This run uses the IHP SG13G2 PDK with a modified .lib file. The gates' delay, capacitance and power values were changed, so the results differ from those of the original IHP SG13G2. The other PDK files (.lef, .gds, wire RC) are unchanged.

File: config.mk
export PLATFORM = ihp-sg13g2
export DESIGN_NAME = tlx_fwd_arbiter_flat
export DESIGN_NICKNAME = d
export VERILOG_FILES = /design/src/rtl/tlx_fwd_arbiter_if.sv /design/src/rtl/tlx_fwd_arbiter.sv /design/src/flat_wrapper.sv
export SDC_FILE = /design/constraint.sdc
export NUM_CORES = 1
export LEC_CHECK = 0
export BUFFER_PORTS_ARGS = -buffer_cell sg13g2_buf_2
export CORE_MARGIN = 20
export CORE_UTILIZATION = 25
export CTS_CLUSTER_DIAMETER = 60
export DETAILED_ROUTE_END_ITERATION = 6
export LIB_FILES = /design/modified/sg13g2_stdcell_typ_1p20V_25C.lib
export SLEW_MARGIN = 20
export SYNTH_ARGS = -nofsm -noshare
export SYNTH_HDL_FRONTEND = slang
export SYNTH_SLANG_ARGS = --single-unit
File: constraint.sdc
create_clock -name FWD_CLK -period 1.9 [get_ports FWD_CLK]
set_input_delay 0.38 -clock FWD_CLK [delete_from_list [all_inputs] [get_ports FWD_CLK]]
set_output_delay 0.38 -clock FWD_CLK [all_outputs]
set_load 0.005 [all_outputs]
File: src/rtl/tlx_fwd_arbiter_if.sv
// Forward-path bundle: three requester channels, the payload output channel,
// the credit-return strobe and the credit/overflow status seen by the arbiter.
interface tlx_fwd_arbiter_if #(
    parameter int CNT_W = 4
);
    logic             AW_REQ_VALID;
    logic [39:0]      AW_REQ_DATA;
    logic             AW_REQ_READY;
    logic             W_REQ_VALID;
    logic [39:0]      W_REQ_DATA;
    logic             W_REQ_READY;
    logic             AR_REQ_VALID;
    logic [39:0]      AR_REQ_DATA;
    logic             AR_REQ_READY;

    logic             FWD_PAYLOAD_TVALID;
    logic [39:0]      FWD_PAYLOAD_TDATA;
    logic             FWD_PAYLOAD_TREADY;

    logic             CREDIT_VALID;
    logic [2:0]       CREDIT_DATA;

    logic [CNT_W-1:0] CREDIT_AW;
    logic [CNT_W-1:0] CREDIT_W;
    logic [CNT_W-1:0] CREDIT_AR;
    logic             OVERFLOW_ERR;

    modport master (
        output AW_REQ_VALID, AW_REQ_DATA, W_REQ_VALID, W_REQ_DATA,
               AR_REQ_VALID, AR_REQ_DATA, FWD_PAYLOAD_TREADY,
               CREDIT_VALID, CREDIT_DATA,
        input  AW_REQ_READY, W_REQ_READY, AR_REQ_READY,
               FWD_PAYLOAD_TVALID, FWD_PAYLOAD_TDATA,
               CREDIT_AW, CREDIT_W, CREDIT_AR, OVERFLOW_ERR
    );

    modport slave (
        input  AW_REQ_VALID, AW_REQ_DATA, W_REQ_VALID, W_REQ_DATA,
               AR_REQ_VALID, AR_REQ_DATA, FWD_PAYLOAD_TREADY,
               CREDIT_VALID, CREDIT_DATA,
        output AW_REQ_READY, W_REQ_READY, AR_REQ_READY,
               FWD_PAYLOAD_TVALID, FWD_PAYLOAD_TDATA,
               CREDIT_AW, CREDIT_W, CREDIT_AR, OVERFLOW_ERR
    );
endinterface

File: src/rtl/tlx_fwd_arbiter.sv
// Credit-gated round-robin arbiter sharing the forward payload stream between AW/W/AR.
// Latency 1 cycle REQ handshake to registered TVALID; READY only while the output slot frees.
module tlx_fwd_arbiter #(
    parameter int CREDIT_INIT = 8,
    parameter int CREDIT_W    = 4
) (
    input  logic              FWD_CLK,
    input  logic              FWD_RESETn,
    tlx_fwd_arbiter_if.slave  bus
);
    localparam logic [CREDIT_W-1:0] CRED_MAX = CREDIT_W'(CREDIT_INIT);
    localparam logic [CREDIT_W-1:0] CRED_ONE = CREDIT_W'(1);
    localparam logic [1:0]          CLS_AR   = 2'd2;

    logic [2:0]               req_vld;
    logic [2:0]               ret;
    logic [2:0]               elig;
    logic [2:0]               full;
    logic [2:0]               grant;
    logic [2:0][CREDIT_W-1:0] cnt;
    logic [1:0]               ptr;
    logic [1:0]               gidx;
    logic [1:0]               cand;
    logic                     found;
    logic                     slot_free;
    logic                     tvalid;
    logic [39:0]              tdata;
    logic [39:0]              sel_dat;
    logic                     ovf;

    function automatic logic [1:0] nxt(input logic [1:0] c);
        return (c >= 2'd2) ? 2'd0 : c + 2'd1;
    endfunction

    assign req_vld   = {bus.AR_REQ_VALID, bus.W_REQ_VALID, bus.AW_REQ_VALID};
    assign ret       = bus.CREDIT_VALID ? bus.CREDIT_DATA : 3'b000;
    assign slot_free = !tvalid || bus.FWD_PAYLOAD_TREADY;

    always_comb begin
        for (int i = 0; i < 3; i++) begin
            elig[i] = req_vld[i] && (cnt[i] != '0);
            full[i] = (cnt[i] == CRED_MAX);
        end
    end

    // Search starts one past the last winner; grants are masked during reset.
    always_comb begin
        found = 1'b0;
        gidx  = 2'd0;
        grant = 3'b000;
        cand  = nxt(ptr);
        for (int k = 0; k < 3; k++) begin
            if (!found && elig[cand]) begin
                found = 1'b1;
                gidx  = cand;
            end
            cand = nxt(cand);
        end
        found = found && slot_free && FWD_RESETn;
        if (found) grant[gidx] = 1'b1;
    end

    always_comb begin
        case (gidx)
            2'd0:    sel_dat = bus.AW_REQ_DATA;
            2'd1:    sel_dat = bus.W_REQ_DATA;
            default: sel_dat = bus.AR_REQ_DATA;
        endcase
    end

    always_ff @(posedge FWD_CLK or negedge FWD_RESETn) begin
        if (!FWD_RESETn) begin
            tvalid <= 1'b0;
            tdata  <= '0;
            ptr    <= CLS_AR;
        end else if (slot_free) begin
            tvalid <= found;
            if (found) begin
                tdata <= sel_dat;
                ptr   <= gidx;
            end
        end
    end

    // A grant and a return in the same cycle cancel, so that case never overflows.
    always_ff @(posedge FWD_CLK or negedge FWD_RESETn) begin
        if (!FWD_RESETn) begin
            cnt <= {3{CRED_MAX}};
            ovf <= 1'b0;
        end else begin
            for (int i = 0; i < 3; i++) begin
                if (grant[i] && !ret[i]) begin
                    cnt[i] <= cnt[i] - CRED_ONE;
                end else if (ret[i] && !grant[i]) begin
                    if (full[i]) ovf <= 1'b1;
                    else         cnt[i] <= cnt[i] + CRED_ONE;
                end
            end
        end
    end

    assign bus.AW_REQ_READY       = grant[0];
    assign bus.W_REQ_READY        = grant[1];
    assign bus.AR_REQ_READY       = grant[2];
    assign bus.FWD_PAYLOAD_TVALID = tvalid;
    assign bus.FWD_PAYLOAD_TDATA  = tdata;
    assign bus.CREDIT_AW          = cnt[0];
    assign bus.CREDIT_W           = cnt[1];
    assign bus.CREDIT_AR          = cnt[2];
    assign bus.OVERFLOW_ERR       = ovf;
endmodule

File: src/flat_wrapper.sv
// flat-port wrapper written by rule: the top's interface ports become plain ports
module tlx_fwd_arbiter_flat 
#(
    parameter int CREDIT_INIT = 8,
    parameter int CREDIT_W    = 4
)
  (FWD_CLK, FWD_RESETn, bus_AW_REQ_VALID, bus_AW_REQ_DATA, bus_W_REQ_VALID, bus_W_REQ_DATA, bus_AR_REQ_VALID, bus_AR_REQ_DATA, bus_FWD_PAYLOAD_TREADY, bus_CREDIT_VALID, bus_CREDIT_DATA, bus_AW_REQ_READY, bus_W_REQ_READY, bus_AR_REQ_READY, bus_FWD_PAYLOAD_TVALID, bus_FWD_PAYLOAD_TDATA, bus_CREDIT_AW, bus_CREDIT_W, bus_CREDIT_AR, bus_OVERFLOW_ERR);
  tlx_fwd_arbiter_if #(.CNT_W(4)) bus_i ();
  input  logic FWD_CLK;
  input  logic FWD_RESETn;
  input wire logic [$bits(bus_i.AW_REQ_VALID)-1:0] bus_AW_REQ_VALID;
  input wire logic [$bits(bus_i.AW_REQ_DATA)-1:0] bus_AW_REQ_DATA;
  input wire logic [$bits(bus_i.W_REQ_VALID)-1:0] bus_W_REQ_VALID;
  input wire logic [$bits(bus_i.W_REQ_DATA)-1:0] bus_W_REQ_DATA;
  input wire logic [$bits(bus_i.AR_REQ_VALID)-1:0] bus_AR_REQ_VALID;
  input wire logic [$bits(bus_i.AR_REQ_DATA)-1:0] bus_AR_REQ_DATA;
  input wire logic [$bits(bus_i.FWD_PAYLOAD_TREADY)-1:0] bus_FWD_PAYLOAD_TREADY;
  input wire logic [$bits(bus_i.CREDIT_VALID)-1:0] bus_CREDIT_VALID;
  input wire logic [$bits(bus_i.CREDIT_DATA)-1:0] bus_CREDIT_DATA;
  output wire logic [$bits(bus_i.AW_REQ_READY)-1:0] bus_AW_REQ_READY;
  output wire logic [$bits(bus_i.W_REQ_READY)-1:0] bus_W_REQ_READY;
  output wire logic [$bits(bus_i.AR_REQ_READY)-1:0] bus_AR_REQ_READY;
  output wire logic [$bits(bus_i.FWD_PAYLOAD_TVALID)-1:0] bus_FWD_PAYLOAD_TVALID;
  output wire logic [$bits(bus_i.FWD_PAYLOAD_TDATA)-1:0] bus_FWD_PAYLOAD_TDATA;
  output wire logic [$bits(bus_i.CREDIT_AW)-1:0] bus_CREDIT_AW;
  output wire logic [$bits(bus_i.CREDIT_W)-1:0] bus_CREDIT_W;
  output wire logic [$bits(bus_i.CREDIT_AR)-1:0] bus_CREDIT_AR;
  output wire logic [$bits(bus_i.OVERFLOW_ERR)-1:0] bus_OVERFLOW_ERR;
  assign bus_i.AW_REQ_VALID = bus_AW_REQ_VALID;
  assign bus_i.AW_REQ_DATA = bus_AW_REQ_DATA;
  assign bus_i.W_REQ_VALID = bus_W_REQ_VALID;
  assign bus_i.W_REQ_DATA = bus_W_REQ_DATA;
  assign bus_i.AR_REQ_VALID = bus_AR_REQ_VALID;
  assign bus_i.AR_REQ_DATA = bus_AR_REQ_DATA;
  assign bus_i.FWD_PAYLOAD_TREADY = bus_FWD_PAYLOAD_TREADY;
  assign bus_i.CREDIT_VALID = bus_CREDIT_VALID;
  assign bus_i.CREDIT_DATA = bus_CREDIT_DATA;
  assign bus_AW_REQ_READY = bus_i.AW_REQ_READY;
  assign bus_W_REQ_READY = bus_i.W_REQ_READY;
  assign bus_AR_REQ_READY = bus_i.AR_REQ_READY;
  assign bus_FWD_PAYLOAD_TVALID = bus_i.FWD_PAYLOAD_TVALID;
  assign bus_FWD_PAYLOAD_TDATA = bus_i.FWD_PAYLOAD_TDATA;
  assign bus_CREDIT_AW = bus_i.CREDIT_AW;
  assign bus_CREDIT_W = bus_i.CREDIT_W;
  assign bus_CREDIT_AR = bus_i.CREDIT_AR;
  assign bus_OVERFLOW_ERR = bus_i.OVERFLOW_ERR;
  tlx_fwd_arbiter #(.CREDIT_INIT(CREDIT_INIT), .CREDIT_W(CREDIT_W)) u_core (.FWD_CLK(FWD_CLK), .FWD_RESETn(FWD_RESETn), .bus(bus_i));
endmodule
File: ihp-sg13g2_excerpts/config.mk
# From ihp-sg13g2/config.mk (excerpt)
# The design's config.mk overrides what is set with ?=.
export DONT_USE_CELLS += \
sg13g2_lgcp_1 \
sg13g2_sighold \
sg13g2_slgcp_1 \
sg13g2_dfrbp_2
export IO_PLACER_V ?= Metal2
export IO_PLACER_H ?= Metal3
export CORE_MARGIN ?= 17.5
export PLACE_DENSITY ?= 0.65
export MIN_ROUTING_LAYER    ?= Metal2
export MAX_ROUTING_LAYER    ?= Metal5
File: ihp-sg13g2_excerpts/tech.lef
# From ihp-sg13g2/lef/sg13g2_tech.lef (excerpt)
LAYER Metal1
  TYPE ROUTING ;
  DIRECTION HORIZONTAL ;
  PITCH 0.42 ;
  WIDTH 0.16 ;
END Metal1
LAYER Metal2
  TYPE ROUTING ;
  DIRECTION VERTICAL ;
  PITCH 0.48 ;
  WIDTH 0.20 ;
END Metal2
LAYER Metal3
  TYPE ROUTING ;
  DIRECTION HORIZONTAL ;
  PITCH 0.42 ;
  WIDTH 0.20 ;
END Metal3
LAYER Metal4
  TYPE ROUTING ;
  DIRECTION VERTICAL ;
  PITCH 0.48 ;
  WIDTH 0.20 ;
END Metal4
LAYER Metal5
  TYPE ROUTING ;
  DIRECTION HORIZONTAL ;
  PITCH 0.42 ;
  WIDTH 0.20 ;
END Metal5
# From ihp-sg13g2/lef/sg13g2_stdcell.lef (excerpt)
SITE CoreSite
  CLASS CORE ;
  SIZE 0.48 BY 3.78 ;
END CoreSite
File: ihp-sg13g2_excerpts/setRC.tcl
# From ihp-sg13g2/setRC.tcl (excerpt)
# Resistance in kohm and capacitance in pF, per um of wire. Final timing uses extracted values instead.
set_layer_rc -layer Metal2 -resistance 2.53519E-03 -capacitance 1.69121E-04
set_layer_rc -layer Metal3 -resistance 1.54329E-03 -capacitance 1.82832E-04
set_layer_rc -layer Metal4 -resistance 6.31424E-04 -capacitance 1.66454E-04
set_layer_rc -layer Metal5 -resistance 6.84051E-04 -capacitance 8.57431E-05
set_wire_rc -signal -resistance 2.07259E-03 -capacitance 1.73072E-04
set_wire_rc -clock -resistance 2.48603E-03 -capacitance 1.44812E-04
File: ihp-sg13g2_excerpts/modified/cells.lib
/* modified .lib (not the original values) */
/* An excerpt, not the whole library; the values are the modified ones that the flow read. It holds,
   for a selection of cell families, the type with the most instances after synthesis of run 1. Some
   cells of the worst setup path after synthesis of run 1 are included. Some of that path's arcs
   have their delay table, with only the index points near the path's slews and loads. Of an arc's
   conditions, only those that set its delay on the path are kept. Further tables are examples, with
   their first few index points only. Other cells, attributes and tables are omitted. */
/* /design/modified/sg13g2_stdcell_typ_1p20V_25C.lib (modified) */
library (sg13g2_stdcell_typ_1p20V_25C) {
  delay_model : table_lookup;
  capacitive_load_unit (1,pf);
  leakage_power_unit : "1pW";
  time_unit : "1ns";
  voltage_unit : "1V";
  nom_voltage : 1.2;
  power_lut_template (POWER_7x7ds1) {
    variable_1 : input_transition_time;
    variable_2 : total_output_net_capacitance;
  }
  lu_table_template (TIMING_DELAY_7x7ds1) {
    variable_1 : input_net_transition;
    variable_2 : total_output_net_capacitance;
  }
  power_lut_template (passive_POWER_7x1ds1) {
    variable_1 : input_transition_time;
  }
  cell (sg13g2_a22oi_1) {
    area : 10.8486;
    cell_leakage_power : 247.18;
    pin (Y) {
      direction : "output";
      function : "!((A1*A2)+(B1*B2))";
      timing () {
        related_pin : "B1";
        timing_sense : negative_unate;
        timing_type : combinational;
        when : "(A1 * !A2)";
        cell_fall (TIMING_DELAY_7x7ds1) {
          index_1 ("0.0186, 0.0966");
          index_2 ("0.001, 0.0234");
          values ( \
            "0.0495048, 0.166979", \
            "0.0819931, 0.213917" \
          );
        }
      }
      internal_power () {
        related_pin : "B2";
        rise_power (POWER_7x7ds1) {
          index_1 ("0.0186, 0.0966, 0.174");
          index_2 ("0.001, 0.0234, 0.039");
          values ( \
            "0.00253527, 0.00277467, 0.00276312", \
            "0.00227583, 0.00255314, 0.00261233", \
            "0.00232717, 0.00253412, 0.00252576" \
          );
        }
      }
    }
    pin (A1) {
      direction : "input";
      capacitance : 0.00322775;
      rise_capacitance : 0.00320379;
      fall_capacitance : 0.00325172;
    }
    pin (A2) {
      direction : "input";
      capacitance : 0.00321952;
      rise_capacitance : 0.00327294;
      fall_capacitance : 0.0031661;
    }
    pin (B1) {
      direction : "input";
      capacitance : 0.00315938;
      rise_capacitance : 0.00330205;
      fall_capacitance : 0.00301673;
    }
    pin (B2) {
      direction : "input";
      capacitance : 0.00313601;
      rise_capacitance : 0.00320194;
      fall_capacitance : 0.00307008;
    }
  }
  cell (sg13g2_and2_1) {
    area : 9.072;
    cell_leakage_power : 244.946;
    pin (X) {
      direction : "output";
      function : "(A*B)";
      timing () {
        related_pin : "A";
        timing_sense : positive_unate;
        timing_type : combinational;
        cell_rise (TIMING_DELAY_7x7ds1) {
          index_1 ("0.0186, 0.0966");
          index_2 ("0.001, 0.0234");
          values ( \
            "0.0550269, 0.112118", \
            "0.0817444, 0.139643" \
          );
        }
      }
    }
    pin (A) {
      direction : "input";
      capacitance : 0.00259341;
      rise_capacitance : 0.00259526;
      fall_capacitance : 0.00259155;
    }
    pin (B) {
      direction : "input";
      capacitance : 0.00258684;
      rise_capacitance : 0.00264129;
      fall_capacitance : 0.00253239;
    }
  }
  cell (sg13g2_buf_1) {
    area : 7.2576;
    cell_leakage_power : 174.301;
    pin (X) {
      direction : "output";
      function : "A";
    }
    pin (A) {
      direction : "input";
      capacitance : 0.00264817;
      rise_capacitance : 0.00268249;
      fall_capacitance : 0.00261384;
    }
  }
  cell (sg13g2_buf_8) {
    area : 23.5872;
    pin (X) {
      direction : "output";
      function : "A";
      timing () {
        related_pin : "A";
        timing_sense : positive_unate;
        timing_type : combinational;
        cell_rise (TIMING_DELAY_7x7ds1) {
          index_1 ("0.0966, 0.174, 0.3294, 0.6408");
          index_2 ("0.001, 0.1872");
          values ( \
            "0.111477, 0.199557", \
            "0.140748, 0.231165", \
            "0.183074, 0.278802", \
            "0.241432, 0.348531" \
          );
        }
      }
    }
    pin (A) {
      direction : "input";
      capacitance : 0.010022;
      rise_capacitance : 0.0101894;
      fall_capacitance : 0.00985458;
    }
  }
  cell (sg13g2_dfrbpq_1) {
    area : 48.9888;
    cell_leakage_power : 719.828;
    pin (Q) {
      direction : "output";
      function : "IQ";
      timing () {
        related_pin : "CLK";
        timing_sense : non_unate;
        timing_type : rising_edge;
        cell_fall (TIMING_DELAY_7x7ds1) {
          index_1 ("0.0186, 0.0966");
          index_2 ("0.0234, 0.039, 0.0648");
          values ( \
            "0.165203, 0.192547, 0.237679", \
            "0.195014, 0.222466, 0.267574" \
          );
        }
      }
    }
    pin (CLK) {
      direction : "input";
      capacitance : 0.00365598;
      rise_capacitance : 0.00391954;
      fall_capacitance : 0.00334848;
      internal_power () {
        rise_power (passive_POWER_7x1ds1) {
          index_1 ("0.0186, 0.0966, 0.174");
          values ( \
            "0.017233, 0.0166304, 0.0166716" \
          );
        }
      }
    }
    pin (D) {
      direction : "input";
      capacitance : 0.0018739;
      rise_capacitance : 0.00186058;
      fall_capacitance : 0.00188723;
    }
    pin (RESET_B) {
      direction : "input";
      capacitance : 0.00671439;
      rise_capacitance : 0.0067275;
      fall_capacitance : 0.00670346;
    }
    ff (IQ,IQN) {
      clear : "RESET_B'";
      clocked_on : "CLK";
      next_state : "D";
    }
  }
  cell (sg13g2_inv_1) {
    area : 5.4432;
    cell_leakage_power : 78.124;
    pin (Y) {
      direction : "output";
      function : "!(A)";
      timing () {
        related_pin : "A";
        timing_sense : negative_unate;
        timing_type : combinational;
        cell_rise (TIMING_DELAY_7x7ds1) {
          index_1 ("0.0186, 0.0966, 0.174");
          index_2 ("0.001, 0.0234");
          values ( \
            "0.0236494, 0.0976314", \
            "0.0458084, 0.146486", \
            "0.0568782, 0.185185" \
          );
        }
      }
      internal_power () {
        related_pin : "A";
        rise_power (POWER_7x7ds1) {
          index_1 ("0.0186, 0.0966");
          index_2 ("0.001, 0.0234");
          values ( \
            "0.00245976, 0.0031631", \
            "0.00245903, 0.00277158" \
          );
        }
      }
    }
    pin (A) {
      direction : "input";
      capacitance : 0.00369901;
      rise_capacitance : 0.00376577;
      fall_capacitance : 0.00363227;
    }
  }
  cell (sg13g2_mux2_1) {
    area : 18.144;
    cell_leakage_power : 371.972;
    pin (X) {
      direction : "output";
      function : "(!S*A0)+(S*A1)";
      timing () {
        related_pin : "A0";
        timing_sense : positive_unate;
        timing_type : combinational;
        cell_rise (TIMING_DELAY_7x7ds1) {
          index_1 ("0.0186, 0.0966, 0.174");
          index_2 ("0.001, 0.0234, 0.039");
          values ( \
            "0.0730967, 0.138437, 0.179507", \
            "0.105955, 0.171603, 0.212762", \
            "0.128315, 0.194789, 0.236081" \
          );
        }
      }
    }
    pin (A0) {
      direction : "input";
      capacitance : 0.00358691;
      rise_capacitance : 0.00364168;
      fall_capacitance : 0.00353212;
    }
    pin (A1) {
      direction : "input";
      capacitance : 0.00372115;
      rise_capacitance : 0.0037757;
      fall_capacitance : 0.00366659;
    }
    pin (S) {
      direction : "input";
      capacitance : 0.0065149;
      rise_capacitance : 0.0065746;
      fall_capacitance : 0.0064552;
    }
  }
  cell (sg13g2_nand2_1) {
    area : 7.2576;
    cell_leakage_power : 76.3709;
    pin (Y) {
      direction : "output";
      function : "!(A*B)";
      timing () {
        related_pin : "A";
        timing_sense : negative_unate;
        timing_type : combinational;
        cell_rise (TIMING_DELAY_7x7ds1) {
          index_1 ("0.0186, 0.0966, 0.174");
          index_2 ("0.001, 0.0234, 0.039");
          values ( \
            "0.0283975, 0.108575, 0.16262", \
            "0.054632, 0.161891, 0.217864", \
            "0.0677241, 0.204135, 0.266792" \
          );
        }
      }
    }
    pin (A) {
      direction : "input";
      capacitance : 0.00346312;
      rise_capacitance : 0.00351317;
      fall_capacitance : 0.00341306;
    }
    pin (B) {
      direction : "input";
      capacitance : 0.00357374;
      rise_capacitance : 0.00371524;
      fall_capacitance : 0.00343224;
    }
  }
  cell (sg13g2_nor2_1) {
    area : 7.2576;
    cell_leakage_power : 115.264;
    pin (Y) {
      direction : "output";
      function : "!(A+B)";
    }
    pin (A) {
      direction : "input";
      capacitance : 0.00413532;
      rise_capacitance : 0.00409656;
      fall_capacitance : 0.00417408;
    }
    pin (B) {
      direction : "input";
      capacitance : 0.00396992;
      rise_capacitance : 0.00407017;
      fall_capacitance : 0.00386966;
    }
  }
  cell (sg13g2_nor2_2) {
    area : 10.8864;
    pin (Y) {
      direction : "output";
      function : "!(A+B)";
      timing () {
        related_pin : "B";
        timing_sense : negative_unate;
        timing_type : combinational;
        cell_rise (TIMING_DELAY_7x7ds1) {
          index_1 ("0.0966, 0.174, 0.3294, 0.6408");
          index_2 ("0.039, 0.0648");
          values ( \
            "0.224906, 0.319044", \
            "0.265531, 0.362261", \
            "0.333359, 0.442839", \
            "0.433655, 0.571071" \
          );
        }
      }
    }
    pin (A) {
      direction : "input";
      capacitance : 0.00789252;
      rise_capacitance : 0.00783034;
      fall_capacitance : 0.00795469;
    }
    pin (B) {
      direction : "input";
      capacitance : 0.00762188;
      rise_capacitance : 0.00782152;
      fall_capacitance : 0.00742221;
    }
  }
  cell (sg13g2_o21ai_1) {
    area : 9.072;
    cell_leakage_power : 165.898;
    pin (Y) {
      direction : "output";
      function : "!((A1+A2)*B1)";
      timing () {
        related_pin : "A2";
        timing_sense : negative_unate;
        timing_type : combinational;
        cell_rise (TIMING_DELAY_7x7ds1) {
          index_1 ("0.0186, 0.0966");
          index_2 ("0.001, 0.0234, 0.039");
          values ( \
            "0.0731047, 0.270455, 0.40467", \
            "0.109872, 0.31499, 0.449645" \
          );
        }
      }
    }
    pin (A1) {
      direction : "input";
      capacitance : 0.00320297;
      rise_capacitance : 0.00329097;
      fall_capacitance : 0.00311497;
    }
    pin (A2) {
      direction : "input";
      capacitance : 0.00317357;
      rise_capacitance : 0.00335116;
      fall_capacitance : 0.00299598;
    }
    pin (B1) {
      direction : "input";
      capacitance : 0.00304915;
      rise_capacitance : 0.00313464;
      fall_capacitance : 0.00296366;
    }
  }
  cell (sg13g2_or3_1) {
    area : 12.7008;
    cell_leakage_power : 141.431;
    pin (X) {
      direction : "output";
      function : "(A+B+C)";
      timing () {
        related_pin : "B";
        timing_sense : positive_unate;
        timing_type : combinational;
        cell_fall (TIMING_DELAY_7x7ds1) {
          index_1 ("0.0186, 0.0966, 0.174");
          index_2 ("0.001, 0.0234, 0.039");
          values ( \
            "0.128107, 0.203094, 0.240933", \
            "0.156272, 0.231527, 0.269774", \
            "0.177169, 0.254006, 0.292505" \
          );
        }
      }
    }
    pin (A) {
      direction : "input";
      capacitance : 0.00246452;
      rise_capacitance : 0.00247457;
      fall_capacitance : 0.00245448;
    }
    pin (B) {
      direction : "input";
      capacitance : 0.00240125;
      rise_capacitance : 0.00243616;
      fall_capacitance : 0.00236634;
    }
    pin (C) {
      direction : "input";
      capacitance : 0.00228293;
      rise_capacitance : 0.00237442;
      fall_capacitance : 0.00219144;
    }
  }
  cell (sg13g2_xnor2_1) {
    area : 14.5152;
    cell_leakage_power : 319.418;
    pin (Y) {
      direction : "output";
      function : "!(A^B)";
      timing () {
        related_pin : "A";
        timing_sense : non_unate;
        timing_type : combinational;
        cell_rise (TIMING_DELAY_7x7ds1) {
          index_1 ("0.0186, 0.0966, 0.174");
          index_2 ("0.001, 0.0234");
          values ( \
            "0.0527642, 0.180823", \
            "0.0794797, 0.212026", \
            "0.0960758, 0.238976" \
          );
        }
      }
    }
    pin (A) {
      direction : "input";
      capacitance : 0.00573423;
      rise_capacitance : 0.00576808;
      fall_capacitance : 0.00570037;
    }
    pin (B) {
      direction : "input";
      capacitance : 0.00519008;
      rise_capacitance : 0.0052118;
      fall_capacitance : 0.00516835;
    }
  }
}
# results with the modified .lib
======== Use of the excerpt's cells after synthesis of run 1 ========
instances and area
  cell                           number  total area (um2)
  a22oi_1                        85      922.1
  inv_1                          83      451.8
  dfrbpq_1                       56      2743.4
  nor2_1                         46      333.8
  o21ai_1                        11      99.8
  buf_1                          11      79.8
  nand2_1                        10      72.6
  buf_8                          6       141.5
  xnor2_1                        6       87.1
  and2_1                         5       45.4
  mux2_1                         3       54.4
  or3_1                          3       38.1
  nor2_2                         3       32.7
  types not in the excerpt (24)  102     1183.0
  total                          430     6285.5

======== Cell delays on the worst setup path before layout of run 1 ========
OpenSTA, ideal clock, no wires.
launch
  kind .................................... reg2reg
  launch clock arrival .................... 0.0000 ns
arcs
  cell      timing arc  edge in and out  input slew (ns)  load capacitance (pF)  cell delay (ns)  arrival at the output (ns)
  dfrbpq_1  CLK to Q    rise to fall     0.0000           0.0328                 0.1745           0.1745
  or3_1     B to X      fall to fall     0.0842           0.0099                 0.1815           0.3561
  o21ai_1   A2 to Y     fall to rise     0.0550           0.0222                 0.2808           0.6369
  a22oi_1   A2 to Y     rise to fall     0.3140           0.0200                 0.3044           0.9413
  nor2_2    B to Y      fall to rise     0.2179           0.0408                 0.2915           1.2329
  buf_8     A to X      rise to rise     0.2611           0.0330                 0.1805           1.4134
  a22oi_1   B1 to Y     rise to fall     0.0483           0.0030                 0.0730           1.4863
  a22oi_1   B1 to Y     fall to rise     0.0628           0.0019                 0.1002           1.5865
end of the path
  arrival ................................. 1.5865 ns
  data required time ...................... 1.7935 ns
  slack ................................... 0.2070 ns

# results with the modified .lib
==> results of run 1 <==
==> cell usage after synthesis, types with 5 or more instances <==
library cell	count	area (um2)
a21oi_1	47	426
a22oi_1	85	922
and2_1	5	45.4
buf_1	11	79.8
buf_8	6	142
dfrbpq_1	56	2740
inv_1	83	452
nand2_1	10	72.6
nor2_1	46	334
nor3_1	9	81.6
o21ai_1	11	99.8
xnor2_1	6	87.1
==> power by group <==
part	internal, mW	switching, mW
Combinational	1.19	0.992
Sequential	3.57	0.278
Clock	0.551	0.331
Total	5.31	1.60
==> through the flow <==
step / area [um2] / std cells
floorplan: 6290 / 430
global placement: 8030 / 655
detailed placement: 8030 / 655
CTS: 8260 / 666
global route: 8390 / 673
finish: 8390 / 673
==> registers in the layout, summed over array words and instances, names as in the netlist <==
register,flops
u_core.bus.FWD_PAYLOAD_TVALID,1
u_core.bus.FWD_PAYLOAD_TDATA,40
u_core.bus.CREDIT_AW,4
u_core.bus.CREDIT_AR,4
u_core.bus.CREDIT_W,4
u_core.bus.OVERFLOW_ERR,1
u_core.ptr,2
==> metal layers <==
| metal | routed length [um] | vias up |
|---|---|---|
| Metal5 | 0 | - |
| Metal4 | 203 | 0 |
| Metal3 | 8530 | 38 |
| Metal2 | 9610 | 1655 |
| Metal1 | - | 2003 |
==> cells by family (layout without fill, tap and decap cells) <==
group	count (synthesis)	after routing
AO/OA/AOI/OAI	149	149
multiplexers	3	3
XOR/XNOR	9	9
flip-flops	56	56
buffers and inverters	114	357
AND/OR/NAND/NOR	99	99
==> timing repair <==
item                       CTS  global route
setup endpoints to repair   29            35
pin swaps                    3             6
resized for setup            1            21
setup buffers                2             7
==> tightest hold or removal path, stage by stage (launching register included) <==
cell,delay (ns)
dfrbpq_1,0.14
inv_1,0.04
a22oi_1,0.07
==> layout make-up <==
cell class	instances	area, um2	share of cell area, %
Sequential cell	56	2740	32.7
Multi-Input combinational cell	260	2600	31.0
Timing Repair Buffer	262	2350	28.1
Inverter	86	477	5.69
Clock buffer	9	212	2.53
==> worst min-delay path by stage <==
| stage | startpoint | end | slack (ns) | cells after the start |
|---|---|---|---|---|
| floorplan | u_core.bus.CREDIT_AR[2]$_DFFE_PN0P_ | u_core.bus.CREDIT_AR[2]$_DFFE_PN0P_ | 0.25 | 1 |
| global placement | u_core.bus.CREDIT_AR[2]$_DFFE_PN0P_ | u_core.bus.CREDIT_AR[2]$_DFFE_PN0P_ | 0.27 | 1 |
| detailed placement | u_core.bus.CREDIT_AR[2]$_DFFE_PN0P_ | u_core.bus.CREDIT_AR[2]$_DFFE_PN0P_ | 0.27 | 1 |
| CTS | u_core.bus.FWD_PAYLOAD_TDATA[27]$_DFFE_PN0P_ | u_core.bus.FWD_PAYLOAD_TDATA[27]$_DFFE_PN0P_ | 0.28 | 2 |
| global route | u_core.bus.FWD_PAYLOAD_TDATA[6]$_DFFE_PN0P_ | u_core.bus.FWD_PAYLOAD_TDATA[6]$_DFFE_PN0P_ | 0.29 | 2 |
| finish | u_core.bus.FWD_PAYLOAD_TDATA[39]$_DFFE_PN0P_ | u_core.bus.FWD_PAYLOAD_TDATA[39]$_DFFE_PN0P_ | 0.28 | 2 |
==> run summary, run 1 <==
Cells after Synth - 430
PwrDens - 824 mW/mm2
# Max-Cap Violations - 0
CP peak stage delay - 0.26 ns
Antenna cells - 0
Fmax - 0.558 GHz
Total power - 6.91 mW
Post-synthesis simple-gate area fraction - 13.7%
Critical-path top delay cell - o21ai_1
Buf/Inv on CP - 2
Vias - 3696
WS Path Type - flop to primary output
Crit path to - bus_AR_REQ_READY
Final hold viol count - 0
Commonest non-fill, non-tap cells in the layout - 202 x buf_2, 85 x a22oi_1, 83 x inv_1
H-tree depth - 3
RSZ-0062 raised after global routing - yes
Post-Route WL - 18300 um
DIE HEIGHT - 199 um
Most common cell after layout, fill and taps aside - buf_2
Worst Setup Start Kind - flop
Critical Path RT - 1.52 ns
Proportion of synthesized area in mux cells - 0.866%
Xor and xnor area share after synthesis - 2.08%
Warnings, synthesis - 1
Setup crit start - u_core.bus.CREDIT_W[2]$_DFFE_PN0P_
DP HPWL - 15300 um
FF-to-FF End - u_core.bus.FWD_PAYLOAD_TDATA[14]$_DFFE_PN0P_
Tmin final - 1.79 ns
PnR worst setup slack - 0.109 ns
Tap cell count - 0
Pre-CTS WS - -0.0328 ns
Clock Tree Buf Depth - 2
Max-slew violation count - 0
TritonCTS clock tree - done
Share of cells above drive strength 1 - 34.5%
Worst-skew pair later-pin latency - 0.23 ns
Routability congestion estimate from global placement - 0.593
Crit path top cell by count - buf_2
GRT busiest layer - Metal2
Worst hold slack - 0.281 ns
Reg2Reg Setup Slack - 0.15 ns
Clk root buf - buf_8
Seq/Total Area, Yosys - 43.6%
Crit path depth - 6
Delay-heaviest family, CP - compound AO/OA/AOI/OAI gates
Compound-gate portion of the synthesized area - 24.3%
Starting Density - 25.6%
Finish-stage setup viols - 0
Static leakage - 1490 nW
I/O Buffers - 186
Reg clk slew, reported paths - 0.04 ns
Prevailing post-synth register cell - dfrbpq_1
Drt initial violations - 171
Largest net degree at the start of global routing - 9
Status - complete, no violations
Slew HR - 85.2%
Worst-case reg-to-reg path depth - 9
R2r startpoint - u_core.bus.CREDIT_AR[1]$_DFFE_PN0P_
Setup TNS - 0 ns
Core Rows - 41
Crit-path cells - or3_1, o21ai_1, a22oi_1, buf_2, nor2_2, buf_2
Util after Layout - 34.2%
Worst slew pin tran - 0.370 ns
Final #Nets - 805
Routed vias/inst - 5.49
Initial antenna violation count - 0
Pre-Repair DR Iteration Count - 4
Post-synthesis average cell area - 14.6 um2
Io pins - 187
Crit Path Max Fanout - 3
CP endpoint kind - primary output
Vias in the first global route - 3805
Cts bufs inserted - 9
GR Util Metal4 - 0%
FILL cells - 1685
Grt total ovfl - 0
Peak supply drop - 8080 uV
Seq cells post-synth - 56
Cts hold-fix bufs - 0
Pins over their fanout limit - 0
Final Skew - 0.00446 ns
Synth Net Count - 560
Wire per inst - 27.3 um
Placeable Area - 0.0245 mm2
Die Wd - 199 um
Total GRT Usage - 6.03%
Mapped Area - 0.00629 mm2
Count of cell types in the netlist - 37
Total die area - 0.0394 mm2
Final period utilization - 94.3%
Largest family of logic cells by synthesized area - compound AO/OA/AOI/OAI gates
Antenna-violating nets left - 0
Worst Hold Class - flop to flop
First-pass GRT wire length - 26700 um
Metal2 Use GR - 14.6%
Residual DRC - 0
Worst Path Arrival - 1.41 ns
Clock Sinks - 56
GRT Metal3 Usage - 10.0%
Area growth from synthesis to layout - 33.4%
Note: power is estimated with default switching activity, not from simulation.
==> run 2, diff against run 1 <==
- PLACE_DENSITY_LB_ADDON: default -> 0.15
# results with the modified .lib
==> run 2 against run 1 <==
  * Count of clock-buffer cells in the layout did not move
  * Combinational power barely moved
  * Cell count up 0.74%
  * First-iteration DRC count decreased by 16%
  * Total power is 0.15% higher
  * Maximum frequency decreased by 0.19%
  * Sequential share of layout area barely moved
  * Critical path depth is the same
  * Global-route usage up 0.20 points
  * Clock skew increased by 0.0024 ns
  * Final area grew 0.15%
  * Largest power group unchanged
==> run summary, run 2 (synthesis gave the netlist of run 1 again) <==
Final hold viol count - 0
Worst Path Arrival - 1.41 ns
CP endpoint kind - primary output
Crit Path Max Fanout - 3
Initial antenna violation count - 0
Critical Path RT - 1.52 ns
Clock Power Share - 12.9%
FILL cells - 1673
Crit-path cells - or3_1, o21ai_1, a22oi_1, buf_2, nor2_2, buf_2
# Max-Cap Violations - 0
Footprint of the multi-input gates - 0.00260 mm2
Residual DRC - 0
Slew HR - 86.0%
Total die area - 0.0394 mm2
Buf/Inv on CP - 2
CP peak stage delay - 0.24 ns
FF-to-FF End - u_core.bus.FWD_PAYLOAD_TDATA[17]$_DFFE_PN0P_
R2r startpoint - u_core.bus.CREDIT_AW[3]$_DFFE_PN1P_
GRT busiest layer - Metal2
Metal2 Use GR - 14.9%
DIE HEIGHT - 199 um
Max-slew violation count - 0
Net Sw Power - 1.61 mW
Die Wd - 199 um
Hold path endpoint - u_core.bus.FWD_PAYLOAD_TDATA[25]$_DFFE_PN0P_
Clock Tree Buf Depth - 2
Routed vias/inst - 5.38
Antenna cells - 0
Worst Hold Class - flop to flop
Grt total ovfl - 0
Critical-path top delay cell - a22oi_1
Most common cell after layout, fill and taps aside - buf_2
GR Util Metal4 - 0%
Vias - 3646
Worst-skew pair later-pin latency - 0.23 ns
Total power - 6.92 mW
DP HPWL - 15700 um
Comb pwr share - 31.5%
Net Sw Frac - 23.2%
Peak supply drop - 8390 uV
Wire per inst - 27.9 um
Vias in the first global route - 3961
Placeable Area - 0.0245 mm2
Setup TNS - 0 ns
Pre-Repair DR Iteration Count - 4
Fmax - 0.557 GHz
Crit path top cell by count - buf_2
Clk root buf - buf_8
Total GRT Usage - 6.23%
Status - complete, no violations
Final period utilization - 94.4%
Post-Route WL - 18900 um
Reg area - 0.00275 mm2
Starting Density - 25.6%
Commonest non-fill, non-tap cells in the layout - 199 x buf_2, 85 x a22oi_1, 83 x inv_1
Drt initial violations - 143
Core Rows - 41
Cts hold-fix bufs - 0
GRT Metal3 Usage - 10.5%
Tmin final - 1.79 ns
Routability congestion estimate from global placement - 0.570
Pins over their fanout limit - 0
Largest net degree at the start of global routing - 9
Largest register FFs - 40
Placed Cells - 658
Tap cell count - 0
Clock Sinks - 56
Final #Nets - 810
Worst slew pin tran - 0.352 ns
Area growth from synthesis to layout - 33.6%
TritonCTS clock tree - done
WS Path Type - flop to primary output
Crit path depth - 6
PwrDens - 824 mW/mm2
I/O Buffers - 186
Setup crit start - u_core.bus.CREDIT_W[1]$_DFFE_PN0P_
Reg power frac - 55.7%
Worst-case reg-to-reg path depth - 8
Finished Layout Cells - 678
Worst Setup Start Kind - flop
Delay-heaviest family, CP - compound AO/OA/AOI/OAI gates
Finish-stage setup viols - 0
Hold wc startpoint - u_core.bus.FWD_PAYLOAD_TDATA[25]$_DFFE_PN0P_
Cell-internal power - 5.31 mW
Antenna-violating nets left - 0
Io pins - 187
Hold path depth - 2
Static leakage - 1490 nW
Share of cells above drive strength 1 - 33.6%
First-pass GRT wire length - 27500 um
H-tree depth - 3
Cts bufs inserted - 9
Final Skew - 0.00685 ns
RSZ-0062 raised after global routing - yes
Reg2Reg Setup Slack - 0.13 ns
Reg clk slew, reported paths - 0.04 ns
run 2: worst max path at each step:
| stage | slack [ns] | to |
|---|---|---|
| finish | 0.11 | bus_AR_REQ_READY |
| global route | -0.04 | bus_AR_REQ_READY |
| CTS | -0.003 | u_core.bus.FWD_PAYLOAD_TDATA[1]$_DFFE_PN0P_ |
| detailed placement | -0.08 | u_core.bus.FWD_PAYLOAD_TDATA[10]$_DFFE_PN0P_ |
| global placement | -0.02 | u_core.bus.FWD_PAYLOAD_TDATA[10]$_DFFE_PN0P_ |
| floorplan | 0.21 | u_core.bus.FWD_PAYLOAD_TDATA[0]$_DFFE_PN0P_ |
run 2: layer usage:
metal   wire, um  vias to the layer above
Metal5         0                        -
Metal4       153                        0
Metal3      8830                       25
Metal2      9950                     1611
Metal1         -                     2010
run 2: repair_timing:
item	in CTS	in global routing
resized for setup	2	12
setup buffers	1	10
endpoints found under the hold margin	0	0
endpoints found under the setup margin	7	46
pin swaps	3	7
run 2: metrics by stage:
step / setup WS, ns / area [um2] / hold slack, ns / utilization (%)
after floorplan: 0.207 / 6290 / 0.254 / -
after global placement: -0.0244 / 8060 / 0.271 / 32.8
after detailed placement: -0.0812 / 8060 / 0.274 / 32.8
after CTS: -0.00303 / 8290 / 0.281 / 33.8
after global routing: -0.0353 / 8400 / 0.296 / 34.2
final: 0.106 / 8400 / 0.281 / 34.2
run 2: worst register-to-register path, stage delays in order (launching register included):
cell and delay, ns:
dfrbpq_1 0.19, nor2b_2 0.20, a21oi_1 0.20, nand3_1 0.14, buf_1 0.30, buf_1 0.29
a21oi_1 0.14, nor2_1 0.11, a22oi_1 0.09
run 2: power groups by stage:
| stage | clock network (mW) | logic, mW | registers [mW] |
|---|---|---|---|
| global route | 0.950 | 2.39 | 3.91 |
| detailed placement | 0 | 2.12 | 3.88 |
| global placement | 0 | 2.12 | 3.87 |
| floorplan | 0 | 1.13 | 3.86 |
| CTS | 0.915 | 2.13 | 3.85 |
| finish | 0.890 | 2.18 | 3.85 |
run 2: area by class of cell:
| cell class | count | share of cell area, % |
|---|---|---|
| Inverter | 86 | 5.68 |
| Clock buffer | 9 | 2.53 |
| Sequential cell | 56 | 32.7 |
| Multi-Input combinational cell | 260 | 31.0 |
| Timing Repair Buffer | 267 | 28.1 |
